**src/rtl/uart_cmd_link_ctrl_pkg.sv**
```systemverilog
// Shared types and constants for the UART command link sequencer.
// Frame layout depends on UART_CMD_HAMMING_EN (see uart_cmd_link_ctrl).
package uart_cmd_link_ctrl_pkg;

  typedef enum logic [2:0] {
    ST_IDLE,
    ST_SEND,
    ST_TX_START,
    ST_TX_END,
    ST_WAIT_ACK,
    ST_RETRY
  } state_t;

  localparam logic [3:0] CMD_TURN_ON         = 4'h6;
  localparam logic [3:0] CMD_TURN_OFF        = 4'hD;
  localparam logic [7:0] ACK                 = 8'h3C;
  localparam logic [7:0] TOGGLE              = 8'h9D;
  localparam int         TIMEOUT_DEFAULT     = 48000;
  localparam int         MAX_RETRIES_DEFAULT = 3;

  // Plain framing: the complemented nibble in the upper half lets the receiver spot corruption.
  function automatic logic [7:0] frame_plain(input logic [3:0] code);
    return {~code, code};
  endfunction

endpackage

```
**src/rtl/uart_cmd_link_ctrl_hamming.sv**
```systemverilog
// Hamming(7,4) encoder: code = {d3, p2, d2, p1, d1, d0, p0}; 4'h6 encodes to 7'h1D.
module hamming_7_4_encoder (
  input  logic [3:0] data,
  output logic [6:0] code
);

  assign code = {data[3],
                 data[3] ^ data[2] ^ data[1],
                 data[2],
                 data[3] ^ data[2] ^ data[0],
                 data[1],
                 data[0],
                 data[3] ^ data[1] ^ data[0]};

endmodule

```
**src/rtl/uart_cmd_link_ctrl.sv**
```systemverilog
// Command/ack sequencer between master logic and uart_tx/uart_rx, with timeout and retries.
// Define UART_CMD_HAMMING_EN to frame commands as {1'b1, hamming_7_4(code)} instead of {~code, code}.
module uart_cmd_link_ctrl
  import uart_cmd_link_ctrl_pkg::*;
#(
  parameter logic [7:0] ACK_BYTE       = ACK,
  parameter int         TIMEOUT_CYCLES = TIMEOUT_DEFAULT,
  parameter int         MAX_RETRIES    = MAX_RETRIES_DEFAULT
) (
  input  logic       clk,
  input  logic       reset,
  input  logic       cmd_valid,
  input  logic [3:0] cmd_code,
  output logic       cmd_ready,
  output logic       done,
  output logic       fail,
  output logic       busy,
  output logic [1:0] retry_cnt,
  output logic [7:0] data_to_tx,
  output logic       start_tx,
  input  logic       tx_busy,
  input  logic [7:0] data_received,
  input  logic       rx_done,
  input  logic       parity_error
);

  localparam int              TW         = $clog2(TIMEOUT_CYCLES + 1);
  localparam logic [TW-1:0]   TIMER_LAST = TW'(TIMEOUT_CYCLES - 1);
  localparam logic [TW-1:0]   TIMER_MAX  = TW'(TIMEOUT_CYCLES);
  localparam logic [1:0]      RETRY_LAST = 2'(MAX_RETRIES);

  state_t        state_reg;
  logic [TW-1:0] timer_reg;
  logic [7:0]    frame;
  logic          ack_ok;

`ifdef UART_CMD_HAMMING_EN
  logic [6:0] ham_code;

  hamming_7_4_encoder u_hamming (
    .data (cmd_code),
    .code (ham_code)
  );

  assign frame = {1'b1, ham_code};
`else
  assign frame = frame_plain(cmd_code);
`endif

  assign ack_ok = rx_done && !parity_error && (data_received == ACK_BYTE);

  always_ff @(posedge clk) begin
    if (reset) begin
      state_reg  <= ST_IDLE;
      timer_reg  <= '0;
      cmd_ready  <= 1'b1;
      done       <= 1'b0;
      fail       <= 1'b0;
      busy       <= 1'b0;
      start_tx   <= 1'b0;
      retry_cnt  <= 2'd0;
      data_to_tx <= 8'h00;
    end else begin
      done     <= 1'b0;
      fail     <= 1'b0;
      start_tx <= 1'b0;
      case (state_reg)
        ST_IDLE: begin
          // start_tx is raised on entry so it is high for exactly the SEND cycle
          if (cmd_valid && cmd_ready) begin
            data_to_tx <= frame;
            retry_cnt  <= 2'd0;
            start_tx   <= 1'b1;
            cmd_ready  <= 1'b0;
            busy       <= 1'b1;
            state_reg  <= ST_SEND;
          end
        end
        ST_SEND: state_reg <= ST_TX_START;
        ST_TX_START: begin
          if (tx_busy) state_reg <= ST_TX_END;
        end
        ST_TX_END: begin
          if (!tx_busy) begin
            timer_reg <= '0;
            state_reg <= ST_WAIT_ACK;
          end
        end
        ST_WAIT_ACK: begin
          if (timer_reg != TIMER_MAX) timer_reg <= timer_reg + 1'b1;
          // a reply on the timeout cycle still counts as a reply
          if (rx_done) begin
            if (ack_ok) begin
              done      <= 1'b1;
              cmd_ready <= 1'b1;
              busy      <= 1'b0;
              state_reg <= ST_IDLE;
            end else begin
              state_reg <= ST_RETRY;
            end
          end else if (timer_reg == TIMER_LAST) begin
            state_reg <= ST_RETRY;
          end
        end
        ST_RETRY: begin
          if (retry_cnt == RETRY_LAST) begin
            fail      <= 1'b1;
            cmd_ready <= 1'b1;
            busy      <= 1'b0;
            state_reg <= ST_IDLE;
          end else begin
            retry_cnt <= retry_cnt + 2'd1;
            start_tx  <= 1'b1;
            state_reg <= ST_SEND;
          end
        end
        default: state_reg <= ST_IDLE;
      endcase
    end
  end

endmodule

```
**config.mk**
```make
export PLATFORM = ihp-sg13g2
export DESIGN_NAME = uart_cmd_link_ctrl
export DESIGN_NICKNAME = d
export VERILOG_FILES = /design/src/rtl/uart_cmd_link_ctrl_pkg.sv /design/src/rtl/uart_cmd_link_ctrl_hamming.sv /design/src/rtl/uart_cmd_link_ctrl.sv
export SDC_FILE = /design/constraint.sdc
export NUM_CORES = 1
export LEC_CHECK = 0
export ABC_AREA = 1
export BUFFER_PORTS_ARGS = -buffer_cell sg13g2_buf_2
export CORE_UTILIZATION = 56
export DETAILED_ROUTE_END_ITERATION = 16
export HOLD_SLACK_MARGIN = 0.12
export PLACE_DENSITY = 0.8
export REMOVE_ABC_BUFFERS = 1
export SLEW_MARGIN = 10
export SYNTH_ARGS = -nofsm -noshare
export SYNTH_HDL_FRONTEND = slang
export SYNTH_SLANG_ARGS = --single-unit
```
**constraint.sdc**
```tcl
create_clock -name clk -period 1.3 [get_ports clk]
set_clock_uncertainty 0.1 [all_clocks]
set_input_delay 0.325 -clock clk [delete_from_list [all_inputs] [get_ports clk]]
set_output_delay 0.325 -clock clk [all_outputs]
set_load 0.05 [all_outputs]
```
== Word level (Yosys, flattened, before mapping) ==
Cells that the tools add are included.

* Flip-flop bits (word level): 34
* Latch bits: 0
* Bits in writable memories: 0
* Memory bits (read-only): 0
* Input bits: 18
* Output and inout bits: 15
* Logic and storage cells: 77
* Memories kept: 0

* Add/sub/neg operators: 2
* $mul: 0
* Divide/modulo/power cells: 0
* Order comparisons: 0
* Equality and inequality tests: 18
* Shifts and indexed selects: 0
* Multiplexer cells: 29
* Bitwise operators: 4
* Reductions and logical operators: 15

{| class="wikitable"
|+ Operators by type and width
! operator !! number
|-
| two-way mux 16 bit || 2
|-
| case mux 16 bit (2 select lines) || 1
|-
| two-way mux 3 bit || 6
|-
| case mux 3 bit (6 select lines) || 1
|-
| adder 16 x 1 -> 16 bit (second input constant) || 1
|-
| equality test 16 bit (second input constant) || 1
|-
| != test 16 bit (second input constant) || 1
|-
| != test 2 bit (second input constant) || 8
|-
| two-way mux 1 bit || 13
|-
| equality test 8 x 6 -> 1 bit (second input constant) || 1
|-
| equality test 3 x 2 -> 1 bit (second input constant) || 2
|-
| equality test 3 bit (second input constant) || 2
|-
| case mux 1 bit (3 select lines) || 2
|-
| AND reduction 3 bit || 2
|-
| AND reduction 5 bit || 1
|-
| two-way mux 2 bit || 2
|-
| NOT 4 bit || 1
|-
| case mux 2 bit (2 select lines) || 1
|-
| AND reduction 4 bit || 1
|-
| nonzero test 2 bit || 2
|-
| equality test 3 x 1 -> 1 bit (second input constant) || 1
|-
| logical AND 1 bit || 3
|-
| logical NOT 3 bit || 1
|-
| != test 3 bit (second input constant) || 1
|-
| 9 further kinds || 11
|}

== Longest topological paths before layout ==
Gate-level depths: netlist of the first run.

* Depth in word-level cells: 6
* Mapped depth: 12
* Mapped depth without buffers: 12

== Least setup slack after synthesis of the first run ==
Ideal clock, no wire load.

* Kind: flip-flop to flip-flop
* Start point: register cmd_ready
* End point: register cmd_ready
* Data arrival time: 0.971 ns
* Required time: 1.083 ns
* Setup slack: 0.112 ns
* Stages on the path, launching flop included: 8
* Path buffers: 0
* Clock period less this slack: 1.188 ns
* Cell sequence: dfrbpq_1 nand2_1 nor2_2 inv_2 nand2b_1 nand3_1 nand2b_1 a21o_1

* Word-level cells in the longest chain between the ends: 3

{| class="wikitable"
|+ RTL lines
! item !! RTL line !! source
|-
| start, declared || uart_cmd_link_ctrl.sv:14 || <nowiki>output logic cmd_ready,</nowiki>
|-
| start signal, assigned || uart_cmd_link_ctrl.sv:56 || <nowiki>cmd_ready <= 1'b1;</nowiki>
|-
| start signal, assigned || uart_cmd_link_ctrl.sv:74 || <nowiki>cmd_ready <= 1'b0;</nowiki>
|-
| start signal, assigned || uart_cmd_link_ctrl.sv:95 || <nowiki>cmd_ready <= 1'b1;</nowiki>
|-
| logical AND 1 bit || uart_cmd_link_ctrl.sv:70 || <nowiki>if (cmd_valid && cmd_ready) begin</nowiki>
|-
| != test 2 bit (no source line) || - ||
|-
| AND reduction 5 bit (no source line) || - ||
|}

No other way between the ends.
A chain may end at the register's enable or synchronous reset.

== Worst setup path in the final report of the first run ==
* Start point: register timer_reg[0]
* End point: register timer_reg[15]

* Word-level cells in the longest chain between the ends: 3

{| class="wikitable"
|+ RTL lines
! item !! RTL line !! source
|-
| start, declared || uart_cmd_link_ctrl.sv:33 || <nowiki>logic [TW-1:0] timer_reg;</nowiki>
|-
| start signal, assigned || uart_cmd_link_ctrl.sv:90 || <nowiki>if (timer_reg != TIMER_MAX) timer_reg <= timer_reg + 1'b1;</nowiki>
|-
| adder 16 x 1 -> 16 bit or != test 16 bit (tied branches) || uart_cmd_link_ctrl.sv:90 ||
|-
| two-way mux 16 bit or != test 2 bit (tied branches) || - ||
|-
| case mux 16 bit (2 select lines) or AND reduction 3 bit (tied branches) || - ||
|}

Parallel ways exist; a longest one is shown, timed or not. The select of a mux whose other input is x is not followed.

==> impl_metrics.json, run 1 <==
{
  "outcome": "completed",
  "timing.hold.worst.start": "reset",
  "sw_frac_of_total": 0.279,
  "placement_rows": 19,
  "worstPathArrival_ns": 1.24,
  "grt_setup_unrepaired": "true",
  "total_vias_in_the_final_route": 1606,
  "cts-hold-fix-buffers": 0,
  "post-route-period-util": 0.958,
  "numPortBuffers": 32,
  "tritoncts.num_buffers": 9,
  "metal4RoutedLength_um": 213,
  "leakage_power_nw": 91.1,
  "critPathLaunch": "timer_reg[0]",
  "worstRegToRegCells": 8,
  "remaining_drc_errors": 0,
  "drt-vias-per-instance": 4.96,
  "routed_wirelength_um": 5750,
  "dr.pass1.iters": 4,
  "internal_cell_power_w": 0.00220,
  "floorplan.core_area_mm2": 0.00534,
  "top_level_ports": 33,
  "grt_util_all_layers": 0.0660,
  "syn_area_mm2": 0.00316,
  "timing_max_transition_violations_final": 0,
  "cts_tree": "done",
  "detail_route.wl_per_cell_um": 17.7,
  "initial_utilization": 0.592,
  "p_seq_frac": 0.552,
  "ys_ff_latch": 34,
  "globalRouteOverflowTotal": 0,
  "synthesis.area_per_instance_um2": 14.6,
  "filler_cell_count": 276,
  "postLayoutCoreUtil": 0.771,
  "share_clk_of_total_power": 0.172,
  "place_area_mm2": 0.00378,
  "timing_worst_setup_path_type": "flip-flop to flip-flop",
  "hp-class": "input port to flip-flop",
  "final-hold-violation-count": 0,
  "htree_levels": 3,
  "synth_seq_area_share": 0.527,
  "tap_cells": 0,
  "netlist_instances": 217,
  "net-switching-power_w": 0.000850,
  "cts_max_path_buffers": 2,
  "dominantRegCellSynth": "dfrbpq_1",
  "synth.cells.most_frequent": "nand2_1, dfrbpq_1, inv_1",
  "clk_pin_slew_ns": 0.04,
  "worst_r2r_startpoint": "timer_reg[0]",
  "worst_path_fanout_max": 4,
  "synth_most_common_cell": "nand2_1",
  "detailedRoute.firstIterationViolations": 67,
  "data_required_time_of_the_worst_path_ns": 1.29,
  "yosysTopAreaCell": "dfrbpq_1",
  "syn2layout_area_growth_pct": 30.4,
  "grt_pass1_vias": 1580,
  "critPathCaptureType": "flip-flop",
  "globalplace.congestion": 0.499,
  "antenna-diode-count": 0,
  "max_slew.worst_pin.slew_ns": 0.185,
  "routed_wire_length_on_metal3_um": 2450,
  "clk-insertion-delay-late_ns": 0.22,
  "cell_depth_of_the_worst_hold_path": 2,
  "grt_start_max_net_pins": 9,
  "ir_worst_vdd_mv": 13.1,
  "power_frac_comb": 0.276,
  "synth_top_cells_by_area": "dfrbpq_1, nand2_1, nor2_1, inv_1, a21oi_1",
  "timing.slew.headroom": 0.926,
  "drv_fanout": 0,
  "grt_pass1_wl_um": 8880,
  "clk_sink_count": 34,
  "yosysWarningCount": 1,
  "timing_limited_maximum_frequency_mhz": 803,
  "ff2ff_setup_slack_ns": 0.05,
  "post_route_antenna_net_violation_count": 0,
  "drive_gt1_frac": 0.247,
  "die_area_mm2": 0.0121,
  "initial_antenna_violation_count": 0,
  "yosys.cell_types.count": 25,
  "timing.critical_path.from_type": "flip-flop",
  "power_per_cell_area_mw_per_mm2": 740,
  "max_cap_violations": 0,
  "die-width_um": 110,
  "finish.net_count": 338,
  "stdcell_area_mm2": 0.00412,
  "wirelength_metal2_um": 3080,
  "final.min_clock_period_ns": 1.25,
  "cts_root_buf": "buf_4",
  "largest_register_ff_count": 16,
  "setup_viol_count_final": 0,
  "post_synth_top_area_share": 0.527,
  "die_y_um": 110,
  "dp_hpwl_um": 4270
}
-- stage by stage --
| stage | instances | setup TNS [ns] | setup slack [ns] | hold slack, ns | power (W) |
|---|---|---|---|---|---|
| floorplan | 249 | 0 | 0.112 | 0.174 | 0.00223 |
| global placement | 293 | 0 | 0.0608 | 0.189 | 0.00243 |
| detailed placement | 293 | 0 | 0.0344 | 0.192 | 0.00245 |
| CTS | 308 | 0 | 0.0313 | 0.175 | 0.00297 |
| global route | 324 | -0.0909 | -0.0327 | 0.172 | 0.00320 |
| finish | 324 | 0 | 0.0544 | 0.188 | 0.00305 |
-- final timing paths --
kind                         to
hold / removal             busy
setup reg to reg  timer_reg[15]
hold reg to reg   data_to_tx[0]
setup / recovery  timer_reg[15]
-- worst max-delay path: stages (launching register included) --
cell and delay [ns]:
dfrbpq_2 0.20, nand2_2 0.07, nor2b_2 0.08, nand4_1 0.16, nor3_2 0.17, nand4_1 0.16
nand2_1 0.07, nand2_1 0.06, nor2b_1 0.06
-- cells in the final DEF (no fill, tap or decap), types with 10 or more instances in the layout --
cell / n
inv_1: 36
nand2_1: 36
tiehi: 34
buf_2: 34
nor2_1: 25
dfrbpq_1: 24
buf_1: 24
a21oi_1: 12
buf_4: 11
nand2_2: 10
dfrbpq_2: 10
-- kinds of logic (layout without fill, tap and decap cells) --
group	Yosys count	in the layout	share of synthesized area
AND/OR/NAND/NOR	123	123	0.331
flip-flops	34	34	0.527
buffers and inverters	33	107	0.0586
AO/OA/AOI/OAI	25	25	0.0769
other	1	34	0.00230
XOR/XNOR	1	1	0.00459
-- repair_timing --
action                     4_1_cts  5_1_grt
setup buffers                    0       16
setup endpoints to repair        0       16
resized for setup                0       20
-- per-layer routing --
| metal | GRT usage | share of wire |
|---|---|---|
| Metal3 | 0.103 | 0.43 |
| Metal2 | 0.170 | 0.54 |
| Metal4 | 0 | 0.037 |
| Metal5 | 0 | 0 |
-- layout make-up --
class                      instances  area (um2)  share of cell area
inverter                          32         178              0.0431
tie                               34         247              0.0599
multi-input combinational        149        1340               0.325
clock inverter                     6        32.7             0.00792
sequential                        34        1680               0.408
clock buffer                       9         131              0.0317
timing repair buffer              60         512               0.124
-- power by group through the flow --
stage               Sequential, W  Clock [W]  Combinational [W]
floorplan                 0.00184          0           0.000386
global placement          0.00169          0           0.000737
detailed placement        0.00170          0           0.000751
CTS                       0.00168   0.000537           0.000756
global route              0.00169   0.000583           0.000920
finish                    0.00168   0.000526           0.000842
Power figures use the tool's default switching activity.
==> run 2: changes to the inputs <==
RECOVER_POWER = 25   (was unset)
==> run 2 against run 1 <==
Effect of this change: clock power is essentially flat; cell area shrank 0.35%; via count grew 0.37%; sequential power is essentially flat; sequential share of layout area grew 0.14 points; first-iteration DRC count shrank 3.0%; hold slack lost 0.0052 ns; die area is the same; clock-buffer cell count is the same; highest routed layer unchanged.
==> impl_metrics.json, run 2 (synthesis gave the netlist of run 1 again) <==
{
  "outcome": "completed",
  "grt_setup_unrepaired": "true",
  "data_required_time_of_the_worst_path_ns": 1.30,
  "cell_depth_of_the_worst_hold_path": 2,
  "layout.cells.most_common_list": "inv_1, nand2_1, tiehi, buf_1, buf_2",
  "total_vias_in_the_final_route": 1612,
  "final.min_clock_period_ns": 1.25,
  "grt_start_max_net_pins": 9,
  "critPathCaptureType": "flip-flop",
  "globalRouteOverflowTotal": 0,
  "postLayoutCoreUtil": 0.769,
  "timing.critical_path.from_type": "flip-flop",
  "antenna-diode-count": 0,
  "timing.hold.worst_endpoint": "busy",
  "detail_route.wl_per_cell_um": 17.8,
  "power_per_cell_area_mw_per_mm2": 741,
  "worstRegToRegCells": 8,
  "timing.slew.headroom": 0.908,
  "grt_pass1_wl_um": 8880,
  "hp-class": "input port to flip-flop",
  "remaining_drc_errors": 0,
  "r2r_endpoint": "timer_reg[15]",
  "cts_max_path_buffers": 2,
  "finish.net_count": 338,
  "dp_hpwl_um": 4270,
  "die-width_um": 110,
  "top_level_ports": 33,
  "initial_antenna_violation_count": 0,
  "setup_viol_count_final": 0,
  "initial_utilization": 0.592,
  "post_route_antenna_net_violation_count": 0,
  "timing_max_transition_violations_final": 0,
  "ff2ff_setup_slack_ns": 0.05,
  "tritoncts.num_buffers": 9,
  "globalplace.congestion": 0.499,
  "post-route-period-util": 0.959,
  "clk_sink_count": 34,
  "die_area_mm2": 0.0121,
  "worstPathArrival_ns": 1.24,
  "detailedRoute.firstIterationViolations": 65,
  "timing_limited_maximum_frequency_mhz": 802,
  "ir_worst_vdd_mv": 13.1,
  "drive_gt1_frac": 0.222,
  "post-layout-total-power_w": 0.00304,
  "numPortBuffers": 32,
  "placement_rows": 19,
  "final-hold-violation-count": 0,
  "worst_r2r_startpoint": "timer_reg[0]",
  "clk-insertion-delay-late_ns": 0.22,
  "clk_pin_slew_ns": 0.04,
  "max_slew.worst_pin.slew_ns": 0.231,
  "drv_fanout": 0,
  "timing.hold.worst.start": "reset",
  "largest_register_ff_count": 16,
  "syn2layout_area_growth_pct": 30.0,
  "cts_root_buf": "buf_4",
  "leakage_power_nw": 91.2,
  "drt-vias-per-instance": 4.98,
  "fin_setup_tns_ns": 0,
  "cts_tree": "done",
  "die_y_um": 110,
  "htree_levels": 3,
  "max_cap_violations": 0,
  "timing_worst_setup_path_type": "flip-flop to flip-flop",
  "floorplan.core_area_mm2": 0.00534,
  "worst_path_fanout_max": 4,
  "dr.pass1.iters": 4,
  "tap_cells": 0,
  "grt_pass1_vias": 1580,
  "grt_util_all_layers": 0.0660,
  "routed_wirelength_um": 5770
}
-- run 2: how the worst max path moves through the flow --
stage	startpoint	to	depth (start not counted)	slack, ns
floorplan	cmd_ready	cmd_ready	7	0.11
finish	timer_reg[0]	timer_reg[15]	8	0.05
CTS	timer_reg[0]	timer_reg[15]	8	0.03
global placement	data_received[4]	cmd_ready	8	0.06
detailed placement	rx_done	cmd_ready	9	0.03
global route	state_reg[1]	cmd_ready	9	-0.03
-- run 2: layout make-up --
| class | instances | area (um2) |
|---|---|---|
| timing repair buffer | 60 | 497 |
| inverter | 32 | 178 |
| clock inverter | 6 | 32.7 |
| sequential | 34 | 1680 |
| multi-input combinational | 149 | 1340 |
| clock buffer | 9 | 131 |
| tie | 34 | 247 |
| fill | 279 | 1240 |
-- run 2: timing repair --
item | 4_1_cts | 5_1_grt
resized for setup | 0 | 20
setup buffers | 0 | 16
setup endpoints to repair | 0 | 16
hold buffers | 0 | 0
-- run 2: through the flow --
| stage | worst slack, ns | std cells | instance area, um2 | hold WS (ns) |
|---|---|---|---|---|
| 2_1_floorplan | 0.112 | 249 | 3390 | 0.174 |
| 3_3_place_gp | 0.0608 | 293 | 3780 | 0.189 |
| 3_5_place_dp | 0.0344 | 293 | 3780 | 0.192 |
| 4_1_cts | 0.0313 | 308 | 3940 | 0.175 |
| 5_1_grt | -0.0327 | 324 | 4110 | 0.172 |
| 6_report | 0.0534 | 324 | 4110 | 0.183 |
-- run 2: power by group --
group	switching [W]	internal, W	total (W)
combinational	0.000536	0.000297	0.000832
clock	0.000261	0.000267	0.000528
sequential	0.0000583	0.00162	0.00168
total	0.000855	0.00219	0.00304
-- run 2: critical path: stages, from the launching register on --
cell and delay (ns):
dfrbpq_2 0.20, nand2_2 0.07, nor2b_2 0.08, nand4_1 0.16, nor3_2 0.17, nand4_1 0.16
nand2_1 0.07, nand2_1 0.06, nor2b_1 0.06
-- run 2: routing by layer --
layer,global-route usage,vias to the layer above,wire length (um)
Metal4,0,0,158
Metal3,0.103,42,2450
Metal1,-,890,-
Metal5,0,-,0
Metal2,0.170,680,3170
==> run 3: changes to the inputs <==
BUFFER_PORTS_ARGS = unset   (was -buffer_cell sg13g2_buf_2)
CORE_UTILIZATION = 60   (was 56)
DONT_BUFFER_PORTS = 1   (was unset)
PLACE_DENSITY = 0.77   (was 0.8)
clock period = 1.6 ns   (was 1.3 ns; I/O delays follow)
==> run 3 against run 2 <==
Effect of this change: register-to-register slack gained 0.20 ns; clock-buffer cell count is the same; worst setup slack gained 0.20 ns; cell area shrank 12%; wire length shrank 9.2%; critical endpoint unchanged.
==> impl_metrics.json, run 3 (synthesis gave the netlist of run 1 again) <==
{
  "fin_setup_tns_ns": 0,
  "setup_slack_ns": 0.258,
  "placement_rows": 18,
  "metal4RoutedLength_um": 111,
  "largest_register_ff_count": 16,
  "drt-vias-per-instance": 5.33,
  "dp_slack_ns": 0.280,
  "grt_util_all_layers": 0.0667,
  "syn2layout_area_growth_pct": 14.7,
  "ir_worst_vdd_mv": 3.51,
  "grt_start_max_net_pins": 14,
  "dp_hpwl_um": 4030,
  "tritoncts.num_buffers": 9,
  "worstRegToRegCells": 8,
  "final.min_clock_period_ns": 1.34,
  "post-route-period-util": 0.839,
  "remaining_drc_errors": 0,
  "cts_max_path_buffers": 2,
  "post_route_antenna_net_violation_count": 0,
  "critPathCaptureType": "flip-flop",
  "max_cap_violations": 0,
  "globalplace.congestion": 0.495,
  "grt_pass1_vias": 1472,
  "die_area_mm2": 0.0116,
  "timing_worst_setup_path_type": "flip-flop to flip-flop",
  "cts_tree": "done",
  "detail_route.wl_per_cell_um": 19.3,
  "htree_levels": 3,
  "cts_root_buf": "buf_4",
  "globalRouteOverflowTotal": 0,
  "grt_pass1_wl_um": 8410,
  "clk_sink_count": 34,
  "finish.net_count": 285,
  "max_slew.worst_pin.slew_ns": 0.267,
  "post_cts_resize_count": 0,
  "grt_setup_unrepaired": "false",
  "layout.cells.most_common_list": "nand2_1, inv_1, dfrbpq_1, tiehi, nor2_1",
  "post-layout-total-power_w": 0.00234,
  "antenna-diode-count": 0,
  "cell_depth_of_the_worst_hold_path": 1,
  "power_per_cell_area_mw_per_mm2": 646,
  "wirelength_metal2_um": 2750,
  "drv_fanout": 0,
  "die-width_um": 108,
  "routed_wirelength_um": 5240,
  "final-hold-violation-count": 0,
  "hp-class": "input port to flip-flop",
  "routed_wire_length_on_metal3_um": 2380,
  "most_common_library_cell_in_the_layout_ignoring_fill_and_taps": "nand2_1",
  "detailedRoute.firstIterationViolations": 67,
  "data_required_time_of_the_worst_path_ns": 1.60,
  "timing.critical_path.from_type": "flip-flop",
  "timing_limited_maximum_frequency_mhz": 745,
  "drive_gt1_frac": 0.0923,
  "initial_utilization": 0.645,
  "timing.slew.headroom": 0.894,
  "die_y_um": 108,
  "setup_viol_count_final": 0,
  "top_level_ports": 33,
  "outcome": "completed",
  "clk-insertion-delay-late_ns": 0.22,
  "total_vias_in_the_final_route": 1445,
  "worst_path_fanout_max": 4,
  "worstPathArrival_ns": 1.34,
  "timing_max_transition_violations_final": 0,
  "tap_cells": 0,
  "numPortBuffers": 0,
  "initial_antenna_violation_count": 0,
  "clk_pin_slew_ns": 0.04,
  "leakage_power_nw": 94.3,
  "floorplan.core_area_mm2": 0.00490,
  "dr.pass1.iters": 4
}
-- run 3: per-layer routing --
layer,GRT usage,share of wire,vias up
Metal1,-,-,787
Metal5,0,0,-
Metal3,0.109,0.45,42
Metal2,0.164,0.53,616
Metal4,0,0.021,0
-- run 3: path summary, 6_finish.rpt --
check / to / slack (ns) / startpoint
worst max-delay path: timer_reg[15] / 0.26 / timer_reg[0]
worst min-delay path: busy / 0.14 / reset
worst max register to register: timer_reg[15] / 0.26 / timer_reg[0]
worst min register to register: timer_reg[2] / 0.21 / timer_reg[2]
-- run 3: cell type report --
class / instances / area (um2)
clock inverter: 6 / 32.7
inverter: 32 / 178
fill: 236 / 1270
tie: 34 / 247
timing repair buffer: 7 / 68.9
sequential: 34 / 1670
clock buffer: 9 / 131
multi-input combinational: 149 / 1300
-- run 3: timing repair --
item / 4_1_cts / 5_1_grt
setup buffers: 0 / 0
hold buffers: 0 / 2
endpoints found under the hold margin: 0 / 6
-- run 3: worst max-delay path, cell delays in order, from the launching register on --
cell and delay (ns):
dfrbpq_1 0.22, nand2_2 0.08, nor2b_2 0.10, nand4_1 0.24, nor3_2 0.16, nand4_1 0.17
nand2_1 0.06, nand2_1 0.05, nor2b_1 0.05
-- run 3: per-stage QoR --
step / utilization / instance area (um2) / hold slack [ns] / cells
detailed placement: 0.700 / 3430 / 0.195 / 254
floorplan: - / 3390 / 0.174 / 249
global placement: 0.700 / 3430 / 0.189 / 254
global route: 0.740 / 3630 / 0.124 / 271
CTS: 0.733 / 3590 / 0.127 / 269
finish: 0.740 / 3630 / 0.139 / 271
-- run 3: report_power, final --
part / total (W) / internal [W] / switching [W]
combinational: 0.000424 / 0.000157 / 0.000267
sequential: 0.00149 / 0.00131 / 0.000177
clock: 0.000425 / 0.000217 / 0.000207
total: 0.00234 / 0.00169 / 0.000651
